## src/rtl/led_arb_pkg.sv

```systemverilog
// Shared types and constants for the LED request arbiter.
package led_arb_pkg;

  // Arbiter ownership states.
  typedef enum logic [1:0] {
    IDLE = 2'd0,
    HOLD = 2'd1,
    OWN  = 2'd2
  } state_e;

  // Active-low LED drive value for "all off".
  localparam logic [2:0] LED_OFF_N = 3'b111;

  // Active-high color codes {R,G,B}.
  localparam logic [2:0] COL_R = 3'b100;
  localparam logic [2:0] COL_G = 3'b010;
  localparam logic [2:0] COL_B = 3'b001;

endpackage

```

## src/rtl/led_prio_enc.sv

```systemverilog
// Combinational fixed-priority encoder: the lowest set index wins.
module led_prio_enc #(
  parameter  int N_REQ = 4,
  localparam int IDX_W = $clog2(N_REQ)
) (
  input  logic [N_REQ-1:0] req,
  output logic             valid,
  output logic [IDX_W-1:0] index,
  output logic [N_REQ-1:0] onehot
);

  // Scan from the top down so the lowest set index is written last and wins.
  always_comb begin
    // NOTE: every output gets a default first so no path leaves it unassigned (no latch).
    valid  = 1'b0;
    index  = '0;
    onehot = '0;
    for (int i = N_REQ - 1; i >= 0; i--) begin
      if (req[i]) begin
        valid  = 1'b1;
        index  = IDX_W'(i);
        onehot = N_REQ'(1) << i;
      end
    end
  end

endmodule

```

## src/rtl/led_req_arbiter.sv

```systemverilog
// Fixed-priority arbiter sharing one active-low RGB LED between N_REQ
// requesters, with a minimum display hold time after every new grant.
module led_req_arbiter
  import led_arb_pkg::*;
#(
  parameter int N_REQ       = 4,
  parameter int HOLD_CYCLES = 2500000,
  parameter int CNT_W       = 22
) (
  input  logic               REFCLK_3B0,
  input  logic               reset_synched,
  input  logic [N_REQ-1:0]   req,
  input  logic [3*N_REQ-1:0] color,
  output logic [N_REQ-1:0]   grant,
  output logic               busy,
  output logic [2:0]         led_n,
  output logic               switch_p
);

  localparam int              IDX_W    = $clog2(N_REQ);
  localparam logic [CNT_W-1:0] HOLD_LD = CNT_W'(HOLD_CYCLES - 1);

  // Arbitration state
  state_e             state_q, state_d;
  logic [IDX_W-1:0]   owner_q, owner_d;
  logic [2:0]         col_q, col_d;
  logic [CNT_W-1:0]   cnt_q, cnt_d;

  // Registered outputs
  logic [N_REQ-1:0]   grant_q, grant_d;
  logic               busy_q, busy_d;
  logic [2:0]         led_n_q, led_n_d;
  logic               switch_p_q, switch_p_d;

  // Encoder results and per-owner views
  logic               pick_vld;
  logic [IDX_W-1:0]   pick_idx;
  logic [N_REQ-1:0]   pick_oh;
  logic [2:0]         pick_col;
  logic               owner_req;
  logic [2:0]         owner_col;
  logic               take;

  led_prio_enc #(
    .N_REQ (N_REQ)
  ) u_prio_enc (
    .req    (req),
    .valid  (pick_vld),
    .index  (pick_idx),
    .onehot (pick_oh)
  );

  assign pick_col  = color[3*int'(pick_idx) +: 3];
  assign owner_req = req[owner_q];
  assign owner_col = color[3*int'(owner_q) +: 3];

  // State register: synchronous reset overrides all activity, including mid-hold.
  always_ff @(posedge REFCLK_3B0) begin
    if (reset_synched) begin
      // NOTE: sequential state uses non-blocking assignments so every flop samples pre-edge values.
      state_q    <= IDLE;
      owner_q    <= '0;
      col_q      <= 3'b000;
      cnt_q      <= '0;
      grant_q    <= '0;
      busy_q     <= 1'b0;
      led_n_q    <= LED_OFF_N;
      switch_p_q <= 1'b0;
    end else begin
      state_q    <= state_d;
      owner_q    <= owner_d;
      col_q      <= col_d;
      cnt_q      <= cnt_d;
      grant_q    <= grant_d;
      busy_q     <= busy_d;
      led_n_q    <= led_n_d;
      switch_p_q <= switch_p_d;
    end
  end

  // Next-state logic: hold lockout, exit evaluation, preemption and release.
  always_comb begin
    state_d = state_q;
    owner_d = owner_q;
    col_d   = col_q;
    cnt_d   = cnt_q;
    take    = 1'b0;

    case (state_q)
      IDLE: begin
        if (pick_vld) take = 1'b1;
      end
      HOLD: begin
        // Owner cannot be preempted; color follows the owner only while it requests.
        if (owner_req) col_d = owner_col;
        if (cnt_q != '0) begin
          cnt_d = cnt_q - CNT_W'(1);
        end else if (!pick_vld) begin
          state_d = IDLE;
        end else if (pick_idx != owner_q) begin
          take = 1'b1;
        end else begin
          state_d = OWN;
        end
      end
      OWN: begin
        // pick differs from owner on either a higher-priority request or owner release.
        if (!pick_vld) begin
          state_d = IDLE;
        end else if (pick_idx != owner_q) begin
          take = 1'b1;
        end else begin
          col_d = owner_col;
        end
      end
      default: state_d = IDLE;
    endcase

    if (take) begin
      state_d = HOLD;
      owner_d = pick_idx;
      col_d   = pick_col;
      cnt_d   = HOLD_LD;
    end
  end

  // Output logic: derive the next registered outputs from the next state.
  always_comb begin
    switch_p_d = take;
    busy_d     = (state_d != IDLE);
    led_n_d    = busy_d ? ~col_d : LED_OFF_N;
    grant_d    = '0;
    if (busy_d) grant_d = take ? pick_oh : grant_q;
  end

  assign grant    = grant_q;
  assign busy     = busy_q;
  assign led_n    = led_n_q;
  assign switch_p = switch_p_q;

endmodule

```

## config.mk

```make
export PLATFORM = ihp-sg13g2
export DESIGN_NAME = led_req_arbiter
export DESIGN_NICKNAME = d
export VERILOG_FILES = /design/src/rtl/led_arb_pkg.sv /design/src/rtl/led_prio_enc.sv /design/src/rtl/led_req_arbiter.sv
export SDC_FILE = /design/constraint.sdc
export NUM_CORES = 1
export LEC_CHECK = 0
export BUFFER_PORTS_ARGS = -buffer_cell sg13g2_buf_4
export CORE_MARGIN = 20
export CORE_UTILIZATION = 34
export DETAILED_ROUTE_END_ITERATION = 12
export PLACE_DENSITY_LB_ADDON = 0.3
export SYNTH_ARGS = -nofsm -noshare
export SYNTH_HDL_FRONTEND = slang
export SYNTH_SLANG_ARGS = --single-unit
```

## constraint.sdc

```tcl
create_clock -name REFCLK_3B0 -period 1.45 [get_ports REFCLK_3B0]
set_input_delay 0.29 -clock REFCLK_3B0 [delete_from_list [all_inputs] [get_ports REFCLK_3B0]]
set_output_delay 0.29 -clock REFCLK_3B0 [all_outputs]
set_load 0.05 [all_outputs]
```

==> results.tsv, run 1 <==
stage	metric	value	unit
clocking	clock sink count	38	
power_and_ir_drop	Final Power	2.41	mW
floorplanning	height of the die	155	um
synthesis	sequential fraction of the synthesis area	0.413	
sta	final setup violation count	0	
power_and_ir_drop	Sequential Power Share	0.630	
sta	Min Hold Slack	218	ps
synthesis	syn_area_per_cell	16.1	sq um
finish	fin nets	408	
finish	Non-Filler Instances	390	
sta	post-route clock period utilization	0.958	
setup_path	CP arrival	1500	ps
detailed_routing	Final ANT Viol Nets	0	
global_routing	largest net degree at the start of global routing	9	
setup_path	CP max FO	7	
place	dpl hpwl	6830	um
sta	Fin. Hold Viols	0	
synthesis	Simple-Gate Fraction of Synth Area	0.272	
clocking	CTS tree	done	
place	gpl congestion	0.477	
detailed_routing	DRT Wirelength	8630	um
job	MaxCap Viol Count	0	
finish	most frequent cells in the layout	38 x tiehi, 37 x dfrbpq_1, 37 x buf_4	
finish	ratio of cells with drive above 1 in the final layout	0.172	
detailed_routing	DRT iter0 DRCs	89	
clocking	CTS clk-pin slew, worst paths	40	ps
floorplanning	I/O Pins	27	
setup_path	CP Buf/Inv Count	1	
floorplanning	TAP cells	0	
finish	Area Growth Syn to Fin	23.5	%
floorplanning	Initial Utilization	0.359	
sta	clk_skew	2.86	ps
power_and_ir_drop	Psw	0.495	mW
setup_path	Top delay family on crit path	simple AND/OR/NAND/NOR gates	
synthesis	Synth Register Bits	38	
worst_hold_path	hold crit path type	input port to flop	
floorplanning	Core Area	12600	sq um
synthesis	Yosys warnings	1	
global_routing	vias in the first global route	2364	
clocking	CTS Buffer Depth	2	
power_and_ir_drop	Clock Power Share	0.195	
power_and_ir_drop	Sw Ratio	0.205	
synthesis	largest family of logic cells by synthesized area	simple AND/OR/NAND/NOR gates	
clocking	hold-fix buffers at CTS	0	
sta	Tmin final	1390	ps
setup_path	most used cell, CP	or4_1	
synthesis	post-synthesis compound-gate area fraction	0.131	
floorplanning	Die Wd	155	um
sta	Max Clock Freq	0.720	GHz
global_routing	GR Util Metal2	0.130	
setup_path	Worst setup SP type	flop	
finish	Fillers	773	
global_routing	GRT Util Overall	0.0515	
global_routing	GR Layer Usage Metal3	0.0815	
power_and_ir_drop	Combinational Power Share	0.175	
status	status	finished clean	
synthesis	ys flop type	dfrbpq_1	
clocking	Clock Latency Late Sink	220	ps
sta	RSZ-0062 raised after global routing	true	
synthesis	Synth Cell Area	4510	sq um
global_routing	number of antenna violations at the first check in global routing	0	
global_routing	GRT Metal4 Usage	0	
power_and_ir_drop	power density cells	432	nW/um^2
detailed_routing	wire per inst	22.1	um
sta	max-fanout violation count	0	
sta	Slew Limit Headroom	0.909	
setup_path	Largest stage delay, worst path	220	ps
sta	Slew Limit Fails	0	
finish	# diodes	0	
synthesis	Synth Instances	281	
clocking	number of buffers created by CTS	9	
place	placed cells	371	
detailed_routing	# DRC	0	
sta	Tightest Pin Transition	229	ps
synthesis	multiplexer area fraction after synthesis	0.0792	
clocking	H-tree depth	3	
global_routing	Top Usage Layer GRT	Metal2	
floorplanning	# rows	29	
power_and_ir_drop	Leak	463	nW
clocking	Clk Tree Root Cell	buf_4	
setup_path	worst-path cell chain	or4_1, or4_1, nor2_2, and3_2, buf_2, o21ai_1, a21o_1	
synthesis	Cell variety after synth	35	
power_and_ir_drop	Int Power	1.91	mW
setup_path	Crit Path Category	flop to flop	
finish	commonest non-fill, non-tap cell in the layout	tiehi	
global_routing	GRT overflow	0	
synthesis	XOR/XNOR Fraction of Synth Area	0.0354	
setup_path	slowest CP cell	dfrbpq_1	
floorplanning	Die ar.	24100	sq um
setup_path	Critical Path Sink Type	flop	
power_and_ir_drop	VDD IR max	0.00585	V
detailed_routing	routed via count	2259	
detailed_routing	drt first pass iters	4	
detailed_routing	Vias/cell	5.79	
setup_path	Critical Path RT	1560	ps
global_routing	first-pass GRT wire length	14100	um
place	port bufs	26	
[routing by layer]
metal / part of all wire / wire length, um
Metal4: 0.011 / 97
Metal3: 0.45 / 3900
Metal5: 0 / 0
Metal2: 0.54 / 4630
[logic make-up (layout without fill, tap and decap cells)]
family / Yosys count / in the layout
AO/OA/AOI/OAI: 59 / 59
XOR/XNOR: 11 / 11
buffers and inverters: 30 / 102
flip-flops: 38 / 38
multiplexers: 12 / 12
other: 1 / 38
AND/OR/NAND/NOR: 130 / 130
[synth_stat cells (all sizes together) (7+ instances only)]
| library cell | number | share of area |
|---|---|---|
| dfrbpq | 38 | 0.41 |
| nor2 | 34 | 0.057 |
| o21ai | 23 | 0.046 |
| a21oi | 22 | 0.044 |
| nor3 | 19 | 0.041 |
| buf | 17 | 0.052 |
| inv | 13 | 0.016 |
| nand3 | 12 | 0.024 |
| nor4 | 12 | 0.029 |
| nand2b | 11 | 0.023 |
| nand2 | 10 | 0.016 |
| xnor2 | 9 | 0.029 |
| a221oi | 7 | 0.023 |
| mux4 | 7 | 0.059 |
[power by group through the flow]
stage                     logic (mW)  clock network, mW  registers, mW
after floorplan                0.251                  0           1.55
after global placement         0.400                  0           1.53
after detailed placement       0.404                  0           1.53
after CTS                      0.406              0.494           1.52
after global routing           0.460              0.533           1.52
final                          0.420              0.470           1.52
[cell type report]
class                           instances  area (sq um)  share of cell area
Clock buffer                            9           131              0.0234
Clock inverter                          2          10.9             0.00195
Inverter                               13          70.8              0.0127
Multi-Input combinational cell        212          2370               0.424
Sequential cell                        38          1860               0.334
Tie cell                               38           276              0.0495
Timing Repair Buffer                   78           856               0.154
[final timing paths]
kind                 start          to  slack (ps)  depth (start not counted)
max reg2reg      cnt_q[16]    led_n[0]          60                          7
min reg2reg       grant[3]    grant[3]         300                          2
min          reset_synched  state_q[0]         220                          2
max              cnt_q[16]    led_n[0]          60                          7
[state kept, by name, summed over array words and instances, names as in the netlist]
signal    count
cnt_q        22
state_q       2
owner_q       2
switch_p      1
led_n         3
col_q         3
grant         4
busy          1
[repair_timing]
| item | CTS | global route |
|---|---|---|
| gates resized for setup | 1 | 7 |
| setup endpoints to repair | 1 | 33 |
| pin swaps | 0 | 13 |
| setup buffers | 0 | 8 |
[per-stage QoR]
step	setup TNS [ps]	area, sq um	utilization	worst slack (ps)
after floorplan	0	4780	-	51.4
final	0	5570	0.443	60.2
after CTS	0	5470	0.435	29.0
after global placement	-96.0	5330	0.423	-25.5
after global routing	-127	5570	0.443	-31.4
after detailed placement	-84.8	5330	0.423	-50.7
No activity file was read; power rests on OpenSTA's default activity.
==> run 2, diff against run 1 <==
Settings changed: CORE_ASPECT_RATIO set to 0.7.
==> results.tsv, run 2 (same netlist as run 1, synthesis figures left out) <==
stage	metric	value	unit
place	dpl hpwl	7490	um
power_and_ir_drop	Leak	435	nW
detailed_routing	Vias/cell	5.75	
setup_path	Worst R2R Path Depth	9	
global_routing	largest net degree at the start of global routing	9	
power_and_ir_drop	Psw	0.520	mW
setup_path	Crit Path Category	flop to flop	
setup_path	worst-path cell chain	or4_1, or4_1, nor2_2, buf_1, nand3_1, buf_2, buf_2, nand3_1, a21oi_1	
setup_path	CP Launch Point	cnt_q[19]	
sta	Fin. Hold Viols	0	
sta	Tightest Pin Transition	250	ps
detailed_routing	DRT Wirelength	9560	um
sta	setup TNS	0	ps
finish	Top reg by flops	cnt_q	
global_routing	vias in the first global route	2498	
floorplanning	# rows	24	
setup_path	CP endpoint	owner_q[0]	
clocking	CTS tree	done	
power_and_ir_drop	Combinational Power Share	0.185	
detailed_routing	drt first pass iters	4	
finish	fin nets	439	
setup_path	Largest stage delay, worst path	250	ps
clocking	H-tree depth	3	
sta	RSZ-0062 raised after global routing	true	
floorplanning	height of the die	136	um
detailed_routing	routed via count	2420	
global_routing	GRT Util Overall	0.0554	
clocking	number of buffers created by CTS	9	
sta	Tmin final	1420	ps
detailed_routing	# DRC	0	
setup_path	R2R Setup Slk	30	ps
job	MaxCap Viol Count	0	
setup_path	CP Buf/Inv Count	3	
sta	Slew Limit Fails	0	
sta	final setup violation count	0	
setup_path	Worst R2R Start	cnt_q[19]	
clocking	CTS clk-pin slew, worst paths	40	ps
detailed_routing	DRT iter0 DRCs	123	
floorplanning	Die ar.	24200	sq um
global_routing	first-pass GRT wire length	15000	um
clocking	clock sink count	38	
sta	post-route clock period utilization	0.981	
finish	ratio of cells with drive above 1 in the final layout	0.195	
status	status	finished clean	
setup_path	CP max FO	5	
setup_path	Critical R2R Capture	owner_q[0]	
power_and_ir_drop	Int Power	1.93	mW
sta	max-fanout violation count	0	
finish	commonest non-fill, non-tap cell in the layout	buf_1	
sta	final setup margin	27.4	ps
power_and_ir_drop	Sw Ratio	0.213	
power_and_ir_drop	power density cells	414	nW/um^2
setup_path	slowest CP cell	or4_1	
sta	Max Clock Freq	0.703	GHz
finish	Area Growth Syn to Fin	31.0	%
global_routing	GRT overflow	0	
setup_path	Worst setup SP type	flop	
setup_path	Critical Path Sink Type	flop	
setup_path	CP arrival	1530	ps
power_and_ir_drop	Clock Power Share	0.194	
setup_path	Critical Path RT	1560	ps
floorplanning	TAP cells	0	
floorplanning	Initial Utilization	0.362	
setup_path	Top delay family on crit path	simple AND/OR/NAND/NOR gates	
floorplanning	Die Wd	178	um
place	port bufs	26	
power_and_ir_drop	VDD IR max	0.00702	V
sta	clk_skew	6.07	ps
finish	final core occ	0.475	
place	dpl cell area	5470	sq um
detailed_routing	wire per inst	22.7	um
clocking	Clk Tree Root Cell	buf_4	
clocking	CTS Buffer Depth	2	
sta	Min Hold Slack	215	ps
finish	Final Instance Area	5910	sq um
detailed_routing	Final ANT Viol Nets	0	
clocking	Clock Latency Late Sink	230	ps
worst_hold_path	hold crit path type	input port to flop	
floorplanning	I/O Pins	27	
place	dpl ws	-80.4	ps
finish	# diodes	0	
finish	most frequent cells in the layout	60 x buf_1, 38 x tiehi, 38 x buf_4	
global_routing	number of antenna violations at the first check in global routing	0	
floorplanning	Core Area	12500	sq um
finish	max FFs per register	22	
power_and_ir_drop	Sequential Power Share	0.621	
sta	Slew Limit Headroom	0.900	
setup_path	cell count along the critical path	9	
place	gpl congestion	0.483	
[run 2: changes by cell type in the layout (fill, tap and decap cells not counted), moves of 2 or more]
cell      before  now
buf_1         34   60
buf_8          4    7
dfrbpq_1      37   34
dfrbpq_2       1    4
nor2_1        31   29
nor2_2         3    5
nor3_1        17   13
nor3_2         2    6
[run 2: what timing repair did]
action	4_1_cts	5_1_grt
gates resized for setup	3	23
setup endpoints to repair	10	34
hold buffers	0	0
setup buffers	2	17
pin swaps	2	19
[run 2: worst min path at each step]
stage / from / to / slack [ps] / depth (start not counted)
6_report: reset_synched / state_q[0] / 220 / 2
5_1_grt: reset_synched / state_q[0] / 200 / 2
4_1_cts: reset_synched / state_q[0] / 210 / 2
3_5_place_dp: grant[3] / grant[3] / 300 / 2
3_3_place_gp: grant[2] / grant[2] / 300 / 2
2_1_floorplan: cnt_q[21] / cnt_q[21] / 290 / 2
[run 2: cell type report]
cell class              count  area [sq um]
fillers                   766          6540
multi-input cells         212          2410
flip-flops and latches     38          1870
repair buffers            109          1140
tie cells                  38           276
clock buffers               9           131
inverters                  13          70.8
clock inverters             2          10.9
[run 2: per-layer routing]
layer	track usage	vias to the layer above	wire, um
Metal5	0	-	12
Metal4	0	3	166
Metal3	0.105	41	4990
Metal2	0.117	1085	4390
Metal1	-	1291	-
[run 2: power by group through the flow]
stage	combinational (mW)	sequential (mW)	clock, mW
6_report	0.452	1.52	0.476
4_1_cts	0.424	1.52	0.490
3_3_place_gp	0.415	1.53	0
2_1_floorplan	0.251	1.55	0
3_5_place_dp	0.418	1.53	0
5_1_grt	0.494	1.52	0.531
[run 2: worst reg2reg max path: stages (launching register included)]
cell      delay [ps]
dfrbpq_2         190
or4_1            210
or4_1            250
nor2_2           110
buf_1            100
nand3_1          100
buf_2            140
buf_2             90
nand3_1           40
a21oi_1           70
[run 2: per-stage QoR]
| stage | power (mW) | std cells |
|---|---|---|
| after floorplan | 1.80 | 318 |
| after global placement | 1.95 | 391 |
| after detailed placement | 1.95 | 391 |
| after CTS | 2.43 | 404 |
| after global routing | 2.55 | 421 |
| final | 2.45 | 421 |
==> run 3, diff against run 2 <==
Settings changed: SETUP_SLACK_MARGIN set to 0.4.
==> results.tsv, run 3 (same netlist as run 1, synthesis figures left out) <==
stage	metric	value	unit
status	status	finished clean	
global_routing	largest net degree at the start of global routing	9	
floorplanning	I/O Pins	27	
power_and_ir_drop	VDD IR max	0.00397	V
setup_path	most used cell, CP	or4_1	
finish	most frequent cells in the layout	68 x buf_1, 40 x buf_4, 38 x tiehi	
clocking	Clock Latency Late Sink	230	ps
clocking	CTS Buffer Depth	2	
power_and_ir_drop	power density cells	402	nW/um^2
power_and_ir_drop	Final Power	2.50	mW
finish	Top reg by flops	cnt_q	
finish	fin nets	453	
worst_hold_path	hold crit path type	input port to flop	
floorplanning	Die Wd	178	um
clocking	H-tree depth	3	
place	placed cells	386	
floorplanning	Die ar.	24200	sq um
place	port bufs	26	
sta	clk_skew	10.3	ps
finish	Non-Filler Instances	435	
setup_path	Crit Path Category	flop to flop	
setup_path	worst-path cell chain	or4_1, or4_1, nor2_2, and3_2, buf_8, buf_2, nor3_2, a221oi_1	
sta	setup TNS	0	ps
detailed_routing	Final ANT Viol Nets	0	
place	dpl hpwl	7450	um
setup_path	Critical Path RT	1550	ps
sta	max-fanout violation count	0	
sta	final setup violation count	0	
finish	# diodes	0	
sta	Slew Limit Headroom	0.910	
detailed_routing	Vias/cell	5.64	
global_routing	vias in the first global route	2540	
sta	Tmin final	1410	ps
job	MaxCap Viol Count	0	
sta	Tightest Pin Transition	227	ps
setup_path	CP max FO	5	
finish	max FFs per register	22	
global_routing	GRT Util Overall	0.0565	
setup_path	Top delay family on crit path	simple AND/OR/NAND/NOR gates	
sta	Max Clock Freq	0.710	GHz
sta	RSZ-0062 raised after global routing	true	
place	gpl congestion	0.484	
setup_path	CP Buf/Inv Count	2	
clocking	Clk Tree Root Cell	buf_4	
clocking	CTS clk-pin slew, worst paths	50	ps
finish	commonest non-fill, non-tap cell in the layout	buf_1	
setup_path	slowest CP cell	or4_1	
floorplanning	TAP cells	0	
clocking	CTS tree	done	
setup_path	CP arrival	1500	ps
detailed_routing	DRT iter0 DRCs	118	
clocking	clock sink count	38	
global_routing	GRT overflow	0	
clocking	number of buffers created by CTS	9	
detailed_routing	drt first pass iters	4	
setup_path	Critical Path Sink Type	flop	
sta	Slew Limit Fails	0	
detailed_routing	DRT Wirelength	9930	um
global_routing	first-pass GRT wire length	15500	um
floorplanning	# rows	24	
finish	final core occ	0.500	
power_and_ir_drop	Leak	416	nW
setup_path	Largest stage delay, worst path	250	ps
setup_path	Worst setup SP type	flop	
global_routing	number of antenna violations at the first check in global routing	0	
detailed_routing	wire per inst	22.8	um
floorplanning	Core Area	12500	sq um
place	dpl cell area	5490	sq um
sta	post-route clock period utilization	0.971	
finish	ratio of cells with drive above 1 in the final layout	0.262	
floorplanning	Initial Utilization	0.362	
finish	Final Instance Area	6230	sq um
sta	Fin. Hold Viols	0	
floorplanning	height of the die	136	um
detailed_routing	routed via count	2454	
finish	Area Growth Syn to Fin	38.0	%
detailed_routing	# DRC	0	
## run 3: layout make-up
cell class / count / area (sq um)
clock buffer: 9 / 131
fill: 770 / 6230
tie: 38 / 276
inverter: 13 / 70.8
clock inverter: 2 / 10.9
sequential: 38 / 1870
multi-input combinational: 212 / 2560
timing repair buffer: 123 / 1310
## run 3: path summary, 6_finish.rpt
kind	slack [ps]	end	startpoint	cells past startpoint
setup / recovery	40	cnt_q[4]	cnt_q[16]	8
hold / removal	210	col_q[1]	reset_synched	2
setup reg to reg	40	cnt_q[4]	cnt_q[16]	8
hold reg to reg	310	grant[3]	grant[3]	2
## run 3: where the power goes
part | internal [mW] | switching, mW
registers | 1.48 | 0.0327
clock network | 0.232 | 0.247
logic | 0.238 | 0.267
## run 3: worst register-to-register path: stages, from the launching register on
cell and delay [ps]:
dfrbpq_2 190, or4_1 210, or4_1 250, nor2_2 90, and3_2 210, buf_8 110, buf_2 70, nor3_2 30
a221oi_1 120
## run 3: stage by stage
step	setup WS [ps]	hold slack, ps
6_report	41.6	213
2_1_floorplan	103	286
3_3_place_gp	-30.7	306
4_1_cts	71.3	196
3_5_place_dp	-48.3	305
5_1_grt	-39.6	184
## run 3: what timing repair did
action                     4_1_cts  5_1_grt
setup buffers                   21       17
resized for setup               27       31
setup endpoints to repair       38       38
pin swaps                       25       33
hold endpoints to repair         0        0
hold buffers                     0        0
## run 3: routing by layer
metal / vias to the layer above / global-route usage / wire length, um
Metal5: - / 0 / 0
Metal4: 0 / 0.000777 / 175
Metal3: 36 / 0.100 / 4880
Metal2: 1097 / 0.128 / 4870
Metal1: 1321 / - / -
